===== config.mk =====
export PLATFORM = asap7
export DESIGN_NAME = raddr_gen
export DESIGN_NICKNAME = d
export VERILOG_FILES = /design/src/rtl/raddr_gen.sv
export SDC_FILE = /design/constraint.sdc
export NUM_CORES = 1
export LEC_CHECK = 0
export BUFFER_PORTS_ARGS = -buffer_cell BUFx4_ASAP7_75t_R
export CELL_PAD_IN_SITES_DETAIL_PLACEMENT = 2
export CELL_PAD_IN_SITES_GLOBAL_PLACEMENT = 2
export CORE_MARGIN = 3
export CORE_UTILIZATION = 35
export CORNER = BC
export DETAILED_ROUTE_END_ITERATION = 12
export GPL_ROUTABILITY_DRIVEN = 0
export GPL_TIMING_DRIVEN = 0
export PLACE_DENSITY_LB_ADDON = 0.12
export SYNTH_ARGS = -nofsm -noshare
export SYNTH_HDL_FRONTEND = slang
export SYNTH_SLANG_ARGS = --single-unit

===== constraint.sdc =====
# times in ps, capacitances in fF
create_clock -name clock -period 480 [get_ports clock]
set_clock_uncertainty 15 [all_clocks]
set_input_delay 24 -clock clock [delete_from_list [all_inputs] [get_ports clock]]
set_output_delay 24 -clock clock [all_outputs]
set_load 0.5 [all_outputs]

===== src/rtl/raddr_gen.sv =====
// Strided memory address generator: latches a base/stride/length command and issues
// one request per beat, advancing on acknowledge. Define RADDR_GEN_MEMWRAP_EN to wrap addresses at DEPTH_MEM.
module raddr_gen #(
    parameter int WIDTH_DATA = 32,
    parameter int WIDTH_ADDR = 16,
    parameter int DEPTH_MEM  = 1024
) (
    input  logic                  clock,
    input  logic                  reset,
    input  logic                  I_Start,
    input  logic                  I_Clr,
    input  logic [WIDTH_DATA-1:0] I_RConfig,
    input  logic [WIDTH_DATA-1:0] I_Length,
    input  logic [WIDTH_DATA-1:0] I_Stride,
    input  logic [WIDTH_DATA-1:0] I_Base,
    input  logic                  I_Ack,
    output logic                  O_Req,
    output logic                  O_We,
    output logic [WIDTH_ADDR-1:0] O_Addr,
    output logic                  O_Busy,
    output logic                  O_Done
);

    if ((DEPTH_MEM < 1) || ((DEPTH_MEM & (DEPTH_MEM - 1)) != 0)) begin : g_bad_depth
        $error("raddr_gen: DEPTH_MEM must be a power of two");
    end

`ifdef RADDR_GEN_MEMWRAP_EN
    localparam logic [WIDTH_ADDR-1:0] ADDR_MASK = WIDTH_ADDR'(DEPTH_MEM - 1);
`else
    localparam logic [WIDTH_ADDR-1:0] ADDR_MASK = '1;
`endif

    typedef enum logic [1:0] {
        IDLE = 2'd0,
        RUN  = 2'd1,
        DONE = 2'd2
    } state_t;

    state_t                  state_q, state_d;
    logic [WIDTH_ADDR-1:0]   addr_q;
    logic [WIDTH_ADDR-1:0]   stride_q;
    logic [WIDTH_DATA-1:0]   count_q;
    logic                    we_q;
    logic                    desc_q;
    logic [WIDTH_ADDR-1:0]   addr_next;
    logic                    last_beat;

    // Upper command/config bits carry no meaning here.
    logic unused_cfg;
    assign unused_cfg = ^{I_RConfig, I_Stride, I_Base};

    assign addr_next = (desc_q ? (addr_q - stride_q) : (addr_q + stride_q)) & ADDR_MASK;
    assign last_beat = (count_q == WIDTH_DATA'(1));

    always_comb begin
        state_d = state_q;
        case (state_q)
            IDLE: if (I_Start) state_d = (I_Length == '0) ? DONE : RUN;
            RUN:  if (I_Ack && last_beat) state_d = DONE;
            DONE: state_d = IDLE;
            default: state_d = IDLE;
        endcase
        if (I_Clr) state_d = IDLE;
    end

    always_ff @(posedge clock or negedge reset) begin
        if (!reset) state_q <= IDLE;
        else        state_q <= state_d;
    end

    always_ff @(posedge clock or negedge reset) begin
        if (!reset) begin
            addr_q   <= '0;
            stride_q <= '0;
            count_q  <= '0;
            we_q     <= 1'b0;
            desc_q   <= 1'b0;
        end else if (I_Clr) begin
            count_q <= '0;
        end else begin
            case (state_q)
                IDLE: if (I_Start) begin
                    addr_q   <= I_Base[WIDTH_ADDR-1:0] & ADDR_MASK;
                    stride_q <= I_Stride[WIDTH_ADDR-1:0];
                    count_q  <= I_Length;
                    we_q     <= I_RConfig[0];
                    desc_q   <= I_RConfig[1];
                end
                RUN: if (I_Ack) begin
                    addr_q  <= addr_next;
                    count_q <= count_q - WIDTH_DATA'(1);
                end
                default: ;
            endcase
        end
    end

    assign O_Req  = (state_q == RUN);
    assign O_We   = (state_q == RUN) && we_q;
    assign O_Addr = addr_q;
    assign O_Busy = (state_q != IDLE);
    assign O_Done = (state_q == DONE);

endmodule


==> results.sh, run 1 <==
export IMPL_vias=7143
export IMPL_core_um2=218.1
export IMPL_wl_m2_um=1049
export IMPL_reg2reg_to="O_Addr[15]"
export IMPL_synth_compound_area_frac=0.3021
export IMPL_io_pins=153
export IMPL_dieArea_um2=441.4
export IMPL_synthFlopType="DFFASRHQNx1"
export IMPL_cts_tree="built"
export IMPL_period_share=0.8270
export IMPL_crit_fanout=7
export IMPL_syn_inst=594
export IMPL_cts_sinks=68
export IMPL_worstSetupPathType="flop to flop"
export IMPL_syn_to_final_growth_pct=30.64
export IMPL_crit_start="stride_q[0]"
export IMPL_post_cts_resized=0
export IMPL_die_w_um=21.01
export IMPL_r2r_start="stride_q[0]"
export IMPL_diodes=0
export IMPL_powerDensity_mw_per_mm2=17030
export IMPL_synthAdderAreaFrac=0.01516
export IMPL_yosys_area_share_simple=0.2335
export IMPL_internal_power_mw=1.006
export IMPL_fin_tns_setup_ps=0
export IMPL_fin_nets=998
export IMPL_setup_violations_final=0
export IMPL_worst_pin_slew_ps=193.0
export IMPL_synth_comb_area_leader="compound AO/OA/AOI/OAI gates"
export IMPL_grt_start_max_net_pins=65
export IMPL_port_buffers=89
export IMPL_hpwlAfterDp_um=1995
export IMPL_clk_pin_slew_worst_paths_ps=18
export IMPL_max_vdd_ir_drop_mv=4.999
export IMPL_rsz0062_at_grt="false"
export IMPL_drtAntennaViolNets=0
export IMPL_grt_pass1_wl_um=4024
export IMPL_clkPwrFrac=0.089
export IMPL_grt_use_total=0.07308
export IMPL_ys_ff_latch=68
export IMPL_clockRootBuffer="BUFx4"
export IMPL_wl_m4_um=273
export IMPL_syn_area_per_cell_um2=0.1327
export IMPL_finalMaxSlewViolations=0
export IMPL_swShare=0.4265
export IMPL_ff2ff_path_depth=15
export IMPL_ys_seq_area_frac=0.3269
export IMPL_drv_cap=0
export IMPL_p_seq_frac=0.199
export IMPL_avgViaCountPerCell=7.334
export IMPL_finalHoldViolCount=0
export IMPL_first_pass_iters=4
export IMPL_p_switching_uw=748.1
export IMPL_async_flop_share=1.000
export IMPL_holdCritStartpoint="I_Length[1]"
export IMPL_yosysWarnings=1
export IMPL_critPathRequiredTime_ps=508
export IMPL_min_to="count_q[1]"
export IMPL_cts_buffer_depth=2
export IMPL_drcViolationCount=0
export IMPL_rows=54
export IMPL_crit_arrival_ps=425
export IMPL_wl_m3_um=1256
export IMPL_slew_limit_headroom=0.3970
export IMPL_power_frac_comb=0.713
export IMPL_cp_start_kind="flop"
export IMPL_fmax_ghz=2.519
export IMPL_path_cells="BUFx4f > INVx1 > NAND2x1 > XNOR2x2 > FAx1 > INVx1 > FAx1 > AO31x2 > AO22x1 > AO21x1 > AOI221x1 > OA21x2 > OA21x2 > OR4x1 > OA211x2"
export IMPL_fin_ws_ps=83.02
export IMPL_whs_path_depth=5
export IMPL_postCtsHoldBufs=95
export IMPL_cp_end_kind="flop"
export IMPL_synth_cell_types=42
export IMPL_grt_pass1_vias=6974
export IMPL_grt_overflow=0
export IMPL_dr_first_iter_drc_count=106
export IMPL_hold_path_class="primary input to flop"
export IMPL_status="complete, no violations"
export IMPL_cts_made_buffers=9
export IMPL_start_util=0.3615
export IMPL_ff2ff_setup_slack_ps=83
export IMPL_pre_cts_ws_ps=87.29
export IMPL_clk_latency_ps=48
export IMPL_synth_xor_area_frac=0.06324
export IMPL_wl_um=2719
export IMPL_period_needed_ps=397.0
export IMPL_die_h_um=21.01
export IMPL_cpPeakStageDelay_ps=43
export IMPL_syn_area_um2=78.85
export IMPL_cts_setup_buffers=0
export IMPL_drive_gt1_frac=0.4446
export IMPL_cp_slowest_cell="DFFASRHQNx1"
export IMPL_total_leakage_power_nw=55.85
export IMPL_htree_levels=3
export IMPL_wire_per_inst_um=2.792
[stage by stage]
step | hold WS (ps) | area, um^2 | util | std cells | total power, mW
3_5_place_dp | 23.84 | 94.01 | 0.4311 | 858 | 1.574
5_1_grt | 0.1270 | 103.0 | 0.4723 | 974 | 1.821
3_3_place_gp | 23.72 | 94.01 | 0.4311 | 858 | 1.557
2_1_floorplan | -7.904 | 81.78 | - | 661 | 1.370
4_1_cts | 0.003324 | 102.5 | 0.4700 | 967 | 1.756
6_report | 1.684 | 103.0 | 0.4723 | 974 | 1.754
[synthesized netlist by cell type (2+ instances only)]
master	n	area share
NOR2x1	37	0.041
FAx1	2	0.0052
BUFx4f	2	0.0030
OAI22x1	10	0.018
XOR2x2	12	0.024
OR4x1	10	0.013
AND3x1	37	0.041
OR2x2	11	0.012
XNOR2x2	18	0.037
NAND2x1	27	0.030
OAI21x1	16	0.024
AO31x2	5	0.015
BUFx2	33	0.031
AO22x1	6	0.010
AO32x1	16	0.024
DFFASRHQNx1	68	0.33
OA211x2	14	0.021
INVx1	38	0.021
AOI22x1	6	0.011
OR5x1	5	0.0074
OR3x1	15	0.017
OA221x2	2	0.0059
AND5x1	3	0.0044
AO221x1	3	0.0055
MAJx2	6	0.010
AOI21x1	22	0.033
AND2x2	36	0.040
OA22x2	4	0.0074
OA21x2	32	0.041
NAND3x1	3	0.0061
AND4x1	11	0.014
AO21x1	74	0.082
[placed cells by master (no fill, tap or decap), types with 3 or more instances in the layout]
cell	Yosys	final
BUFx2	33	137
BUFx4	0	98
AO21x1	74	74
DFFASRHQNx1	68	68
TIEHIx1	1	68
INVx1	38	38
NOR2x1	37	37
AND3x1	37	37
AND2x2	36	36
OA21x2	32	32
NAND2x1	27	27
AOI21x1	22	22
XNOR2x2	18	18
OAI21x1	16	16
AO32x1	16	16
OR3x1	15	15
OA211x2	14	14
XOR2x2	12	12
AND4x1	11	11
OR2x2	11	11
OAI22x1	10	10
OR4x1	10	10
AOI22x1	6	6
AO22x1	6	6
MAJx2	6	6
AO31x2	5	5
OR5x1	5	5
OA22x2	4	4
NAND3x1	3	3
AND5x1	3	3
AO221x1	3	3
[cells by family (layout without fill, tap and decap cells)]
family / count (synthesis) / count (layout)
compound gates: 212 / 212
xor+xnor: 31 / 31
fa+ha+maj: 8 / 8
buf+inv: 76 / 281
flops: 68 / 68
other cells: 1 / 68
simple gates: 198 / 198
[metal layers]
| layer | global-route usage | part of all wire |
|---|---|---|
| M4 | 0.02618 | 0.10 |
| M6 | 0 | 0 |
| M2 | 0.1608 | 0.39 |
| M7 | 0 | 0 |
| M5 | 0.02660 | 0.051 |
| M3 | 0.1424 | 0.46 |
[worst max-delay path: cells and delay by family, from the launching register on]
| kind | cells | cell delay (ps) |
|---|---|---|
| AO/OA/AOI/OAI | 7 | 158 |
| AND/OR/NAND/NOR | 2 | 39 |
| flip-flops | 1 | 43 |
| XOR/XNOR | 1 | 29 |
| adder cells (fa/ha/maj) | 2 | 58 |
| buffers and inverters | 3 | 46 |
[final cells by class]
class,count,area (um^2)
sequential,68,25.78
clock buffer,13,1.473
tie,68,2.974
clock inverter,1,0.08748
multi-input combinational,449,48.42
inverter,39,1.735
fill,1489,115.1
tap,108,3.149
timing repair buffer,191,16.52
buffer,37,2.872
[flip-flops by register name, summed over array words and instances, names as in the netlist]
register and cells:
state_q 2, we_q 1, desc_q 1, count_q 32
O_Addr 16, stride_q 16
[power groups by stage]
stage	Combinational, mW	Sequential [mW]	Clock (mW)
2_1_floorplan	1.03	0.342	0
3_3_place_gp	1.20	0.352	0
3_5_place_dp	1.22	0.354	0
4_1_cts	1.25	0.349	0.156
5_1_grt	1.30	0.353	0.163
6_report	1.25	0.348	0.156
[worst max-delay path by stage]
stage                     slack (ps)          to
after floorplan                  120  O_Addr[15]
after global placement            96  O_Addr[15]
after detailed placement          87  O_Addr[15]
after CTS                         83  O_Addr[15]
after global routing              69  O_Addr[15]
final                             83  O_Addr[15]
Power figures use the tool's default switching activity.
==> inputs of run 2 (changes only) <==
==> constraint.sdc (replaced) <==
# times in ps, capacitances in fF
create_clock -name clock -period 400 [get_ports clock]
set_clock_uncertainty 15 [all_clocks]
set_input_delay 20 -clock clock [delete_from_list [all_inputs] [get_ports clock]]
set_output_delay 20 -clock clock [all_outputs]
set_load 0.5 [all_outputs]
==> run 2 against run 1 <==
Maximum frequency rose by 2.2%; sequential share of layout area fell by 0.60 points; largest power group unchanged; sequential cell count did not move; critical path depth did not move; via count rose by 2.6%.
==> results.sh, run 2 (same netlist as run 1, synthesis figures left out) <==
export IMPL_status="complete, no violations"
export IMPL_critPathRequiredTime_ps=428
export IMPL_ff2ff_setup_slack_ps=11
export IMPL_first_pass_iters=3
export IMPL_r2r_start="stride_q[0]"
export IMPL_path_buf_inv=3
export IMPL_max_vdd_ir_drop_mv=6.136
export IMPL_fin_nets=1032
export IMPL_cts_tree="built"
export IMPL_total_leakage_power_nw=57.45
export IMPL_reg2reg_to="O_Addr[15]"
export IMPL_dieArea_um2=441.4
export IMPL_hold_path_class="primary input to flop"
export IMPL_crit_fanout=7
export IMPL_internal_power_mw=1.237
export IMPL_min_to="count_q[0]"
export IMPL_drcViolationCount=0
export IMPL_cts_made_buffers=9
export IMPL_clk_pin_slew_worst_paths_ps=18
export IMPL_power_frac_comb=0.718
export IMPL_syn_to_final_growth_pct=33.84
export IMPL_cpPeakStageDelay_ps=43
export IMPL_worstSetupPathType="flop to flop"
export IMPL_avgViaCountPerCell=7.271
export IMPL_powerDensity_mw_per_mm2=20390
export IMPL_diodes=0
export IMPL_period_share=0.9715
export IMPL_ff2ff_path_depth=15
export IMPL_core_um2=218.1
export IMPL_vias=7329
export IMPL_clk_latency_ps=48
export IMPL_cp_start_kind="flop"
export IMPL_start_util=0.3615
export IMPL_dr_first_iter_drc_count=123
export IMPL_wl_um=2823
export IMPL_whs_path_depth=5
export IMPL_seqCellArea_um2=25.78
export IMPL_setup_violations_final=0
export IMPL_grt_start_max_net_pins=38
export IMPL_cts_buffer_depth=2
export IMPL_hold_worst_slack_ps=1.468
export IMPL_layout_cells_non_filler=1008
export IMPL_cts_sinks=68
export IMPL_io_pins=153
export IMPL_crit_arrival_ps=417
export IMPL_regMostFlops="count_q"
export IMPL_multi_input_area_um2=48.42
export IMPL_fmax_ghz=2.573
export IMPL_drive_gt1_frac=0.4656
export IMPL_cp_end_kind="flop"
export IMPL_nFillCells=1532
export IMPL_finalMaxSlewViolations=0
export IMPL_holdCritStartpoint="I_Length[0]"
export IMPL_drtAntennaViolNets=0
export IMPL_swShare=0.4250
export IMPL_port_buffers=89
export IMPL_cpLargestDelayFamily="compound AO/OA/AOI/OAI gates"
export IMPL_placed_cells=858
export IMPL_utilization=0.4839
export IMPL_hpwlAfterDp_um=1995
export IMPL_worst_pin_slew_ps=114.5
export IMPL_drv_cap=0
export IMPL_clkPwrFrac=0.087
export IMPL_grt_use_total=0.07584
export IMPL_largest_reg_flops=32
export IMPL_grt_overflow=0
export IMPL_p_seq_frac=0.195
export IMPL_clockRootBuffer="BUFx4"
export IMPL_p_switching_uw=914.3
export IMPL_htree_levels=3
export IMPL_grt_pass1_vias=7208
export IMPL_path_cells="BUFx4f > INVx1 > NAND2x1 > XNOR2x2 > FAx1 > INVx1 > FAx1 > AO31x2 > AO22x1 > AO21x1 > AOI221x1 > OA21x2 > OA21x2 > OR4x1 > OA211x2"
export IMPL_layout_commonest_cell="BUFx2"
export IMPL_rows=54
export IMPL_final_cell_mix="BUFx2, BUFx4, AO21x1, DFFASRHQNx1, TIEHIx1"
export IMPL_slew_limit_headroom=0.6422
export IMPL_cp_slowest_cell="DFFASRHQNx1"
export IMPL_grt_pass1_wl_um=4181
export IMPL_die_h_um=21.01
export IMPL_period_needed_ps=388.6
export IMPL_wire_per_inst_um=2.801
export IMPL_finalHoldViolCount=0
export IMPL_die_w_um=21.01
==> run 2: cell count changes in the layout (fill, tap and decap cells not counted) <==
cell   change
BUFx2     +31
BUFx3      +3
==> run 2: how the worst max path moves through the flow <==
stage | startpoint | endpoint | slack [ps] | cells past startpoint
after global placement | stride_q[0] | O_Addr[15] | 16 | 15
after floorplan | stride_q[0] | O_Addr[15] | 40 | 15
final | stride_q[0] | O_Addr[15] | 11 | 15
after global routing | stride_q[0] | O_Addr[15] | -2 | 15
after CTS | stride_q[0] | O_Addr[15] | 3 | 15
after detailed placement | stride_q[0] | O_Addr[15] | 7 | 15
==> run 2: what timing repair did <==
| action | 4_1_cts | 5_1_grt |
|---|---|---|
| setup buffers | 0 | 3 |
| setup endpoints to repair | 0 | 2 |
| gates resized for setup | 0 | 0 |
| hold buffers | 133 | 0 |
| endpoints found under the hold margin | 130 | 0 |
==> run 2: through the flow <==
| step | area, um^2 | power [mW] | setup slack [ps] | setup TNS, ps |
|---|---|---|---|---|
| 6_report | 105.5 | 2.151 | 11.40 | 0 |
| 5_1_grt | 105.5 | 2.228 | -1.601 | -1.685 |
| 4_1_cts | 105.3 | 2.133 | 2.695 | 0 |
| 3_5_place_dp | 94.01 | 1.889 | 7.290 | 0 |
| 3_3_place_gp | 94.01 | 1.868 | 16.13 | 0 |
| 2_1_floorplan | 81.78 | 1.645 | 39.64 | 0 |
==> run 2: power by group through the flow <==
stage	Sequential (mW)	Combinational [mW]	Clock, mW
4_1_cts	0.419	1.53	0.188
6_report	0.419	1.54	0.188
3_3_place_gp	0.423	1.45	0
3_5_place_dp	0.425	1.46	0
5_1_grt	0.424	1.61	0.196
2_1_floorplan	0.410	1.23	0
==> run 2: cell type report <==
cell class	instances	area share
multi-input combinational	449	0.4588
timing repair buffer	225	0.1804
tap	108	0.02984
sequential	68	0.2443
inverter	39	0.01644
buffer	37	0.02722
tie	68	0.02818
clock buffer	13	0.01395
clock inverter	1	0.0008290
==> run 2: worst reg2reg max path, stage delays in order (launching register included) <==
cell	delay [ps]
DFFASRHQNx1	43
BUFx4f	19
INVx1	14
NAND2x1	13
XNOR2x2	28
FAx1	22
INVx1	16
FAx1	31
AO31x2	23
AO22x1	21
AO21x1	19
AOI221x1	20
OA21x2	26
OA21x2	20
OR4x1	26
OA211x2	27
==> run 2: routing by layer <==
metal,vias up,wire length (um),share of wire,track usage
M7,-,0,0,0
M6,0,0,0,0
M5,0,117,0.041,0.02343
M4,72,273,0.097,0.02662
M3,419,1362,0.48,0.1554
M2,4166,1070,0.38,0.1621
M1,2672,-,-,-
==> inputs of run 3 (changes only) <==
==> constraint.sdc (replaced) <==
# times in ps, capacitances in fF
create_clock -name clock -period 432 [get_ports clock]
set_clock_uncertainty 15 [all_clocks]
set_input_delay 21.6 -clock clock [delete_from_list [all_inputs] [get_ports clock]]
set_output_delay 21.6 -clock clock [all_outputs]
set_load 0.5 [all_outputs]
==> run 3 against run 2 <==
Sequential cell count is the same; non-clock buffer count is 15 lower; combinational power is 8% lower; first-iteration DRC count rose by 8.9%; clock power shrank 7%; cell count shrank 1.5%; die area did not move; sequential share of layout area is 0.27 points higher; critical path type unchanged; largest cell class unchanged.
==> results.sh, run 3 (same netlist as run 1, synthesis figures left out) <==
export IMPL_max_vdd_ir_drop_mv=5.656
export IMPL_layout_cells_non_filler=993
export IMPL_worstSetupPathType="flop to flop"
export IMPL_syn_to_final_growth_pct=32.40
export IMPL_fin_tns_setup_ps=0
export IMPL_post_cts_resized=0
export IMPL_crit_arrival_ps=426
export IMPL_grt_pass1_vias=7106
export IMPL_placed_cells=858
export IMPL_drtAntennaViolNets=0
export IMPL_fmax_ghz=2.511
export IMPL_ff2ff_setup_slack_ps=34
export IMPL_cp_end_kind="flop"
export IMPL_placed_cell_area_um2=94.01
export IMPL_cpPeakStageDelay_ps=43
export IMPL_regMostFlops="count_q"
export IMPL_start_util=0.3615
export IMPL_cts_setup_buffers=0
export IMPL_rsz0062_at_grt="false"
export IMPL_io_pins=153
export IMPL_slew_limit_headroom=0.3854
export IMPL_first_pass_iters=4
export IMPL_core_um2=218.1
export IMPL_setup_violations_final=0
export IMPL_period_needed_ps=398.2
export IMPL_vias=7230
export IMPL_rows=54
export IMPL_hpwlAfterDp_um=1995
export IMPL_die_h_um=21.01
export IMPL_period_share=0.9218
export IMPL_wire_per_inst_um=2.807
export IMPL_finalHoldViolCount=0
export IMPL_total_leakage_power_nw=56.64
export IMPL_p_switching_uw=839.8
export IMPL_cts_made_buffers=9
export IMPL_port_buffers=89
export IMPL_grt_overflow=0
export IMPL_dieArea_um2=441.4
export IMPL_cts_buffer_depth=2
export IMPL_dr_first_iter_drc_count=134
export IMPL_grt_start_max_net_pins=57
export IMPL_cp_start_kind="flop"
export IMPL_diodes=0
export IMPL_grt_use_total=0.07497
export IMPL_internal_power_mw=1.130
export IMPL_hold_path_class="primary input to flop"
export IMPL_drv_cap=0
export IMPL_final_cell_mix="BUFx2, BUFx4, AO21x1, DFFASRHQNx1, TIEHIx1"
export IMPL_critPathRequiredTime_ps=460
export IMPL_clockRootBuffer="BUFx4"
export IMPL_clkPwrFrac=0.088
export IMPL_worst_pin_slew_ps=196.7
export IMPL_clk_pin_slew_worst_paths_ps=20
export IMPL_clk_latency_ps=49
export IMPL_die_w_um=21.01
export IMPL_nFillCells=1521
export IMPL_avgViaCountPerCell=7.281
export IMPL_cp_slowest_cell="DFFASRHQNx1"
export IMPL_cts_tree="built"
export IMPL_utilization=0.4787
export IMPL_largest_reg_flops=32
export IMPL_htree_levels=3
export IMPL_crit_fanout=7
export IMPL_swShare=0.4264
export IMPL_drcViolationCount=0
export IMPL_hold_worst_slack_ps=1.404
export IMPL_fin_total_pwr_mw=1.969
export IMPL_multi_input_area_um2=48.42
export IMPL_drive_gt1_frac=0.4565
export IMPL_path_cells="BUFx4f > INVx1 > NAND2x1 > XNOR2x2 > FAx1 > INVx1 > FAx1 > AO31x2 > AO22x1 > AO21x1 > AOI221x1 > OA21x2 > OA21x2 > OR4x1 > OA211x2"
export IMPL_layout_commonest_cell="BUFx2"
export IMPL_fin_nets=1017
export IMPL_seqCellArea_um2=25.78
export IMPL_finalMaxSlewViolations=0
export IMPL_grt_pass1_wl_um=4122
export IMPL_p_seq_frac=0.197
export IMPL_design_area_um2=104.4
export IMPL_power_frac_comb=0.715
export IMPL_wl_um=2787
export IMPL_fin_ws_ps=33.78
export IMPL_pre_cts_ws_ps=39.29
export IMPL_powerDensity_mw_per_mm2=18870
export IMPL_cts_sinks=68
export IMPL_status="complete, no violations"
==> run 3: power by group through the flow <==
| stage | sequential, mW | combinational (mW) | clock [mW] |
|---|---|---|---|
| 3_5_place_dp | 0.393 | 1.36 | 0 |
| 2_1_floorplan | 0.380 | 1.14 | 0 |
| 3_3_place_gp | 0.391 | 1.34 | 0 |
| 4_1_cts | 0.388 | 1.41 | 0.174 |
| 6_report | 0.388 | 1.41 | 0.174 |
| 5_1_grt | 0.393 | 1.47 | 0.181 |
==> run 3: layer usage <==
metal  global-route usage  vias to the layer above  wire length, um  share of wire
M1                      -                     2642                -              -
M4                0.02680                       79              281           0.10
M6                      0                        0                0              0
M3                 0.1498                      389             1315           0.47
M7                      0                        -                0              0
M2                 0.1615                     4118             1054           0.38
M5                0.02642                        2              136          0.049
==> run 3: cell type report <==
type,instances,share of cell area
Clock inverter,1,0.0008380
Tie cell,68,0.02849
Timing Repair Buffer,210,0.1715
Multi-Input combinational cell,449,0.4638
Clock buffer,13,0.01411
Sequential cell,68,0.2469
Inverter,39,0.01662
Buffer,37,0.02751
Tap cell,108,0.03017
==> run 3: timing repair <==
action / in CTS / in global routing
setup endpoints to repair: 0 / 0
hold endpoints to repair: 125 / 8
hold buffers: 116 / 5
==> run 3: final timing paths <==
path	startpoint	cells past startpoint	endpoint
min in group asynchronous	reset	4	O_Addr[15]
hold / removal	I_Length[16]	5	count_q[16]
max in group asynchronous	reset	4	stride_q[7]
setup / recovery	stride_q[0]	15	O_Addr[15]
hold reg to reg	count_q[27]	1	count_q[27]
setup reg to reg	stride_q[0]	15	O_Addr[15]
==> run 3: worst max-delay path: cells and delay by family (launching register included) <==
family,cells,cell delay [ps]
AO/OA/AOI/OAI,7,158
XOR/XNOR,1,29
adder cells (fa/ha/maj),2,58
buffers and inverters,3,47
flip-flops,1,43
AND/OR/NAND/NOR,2,39
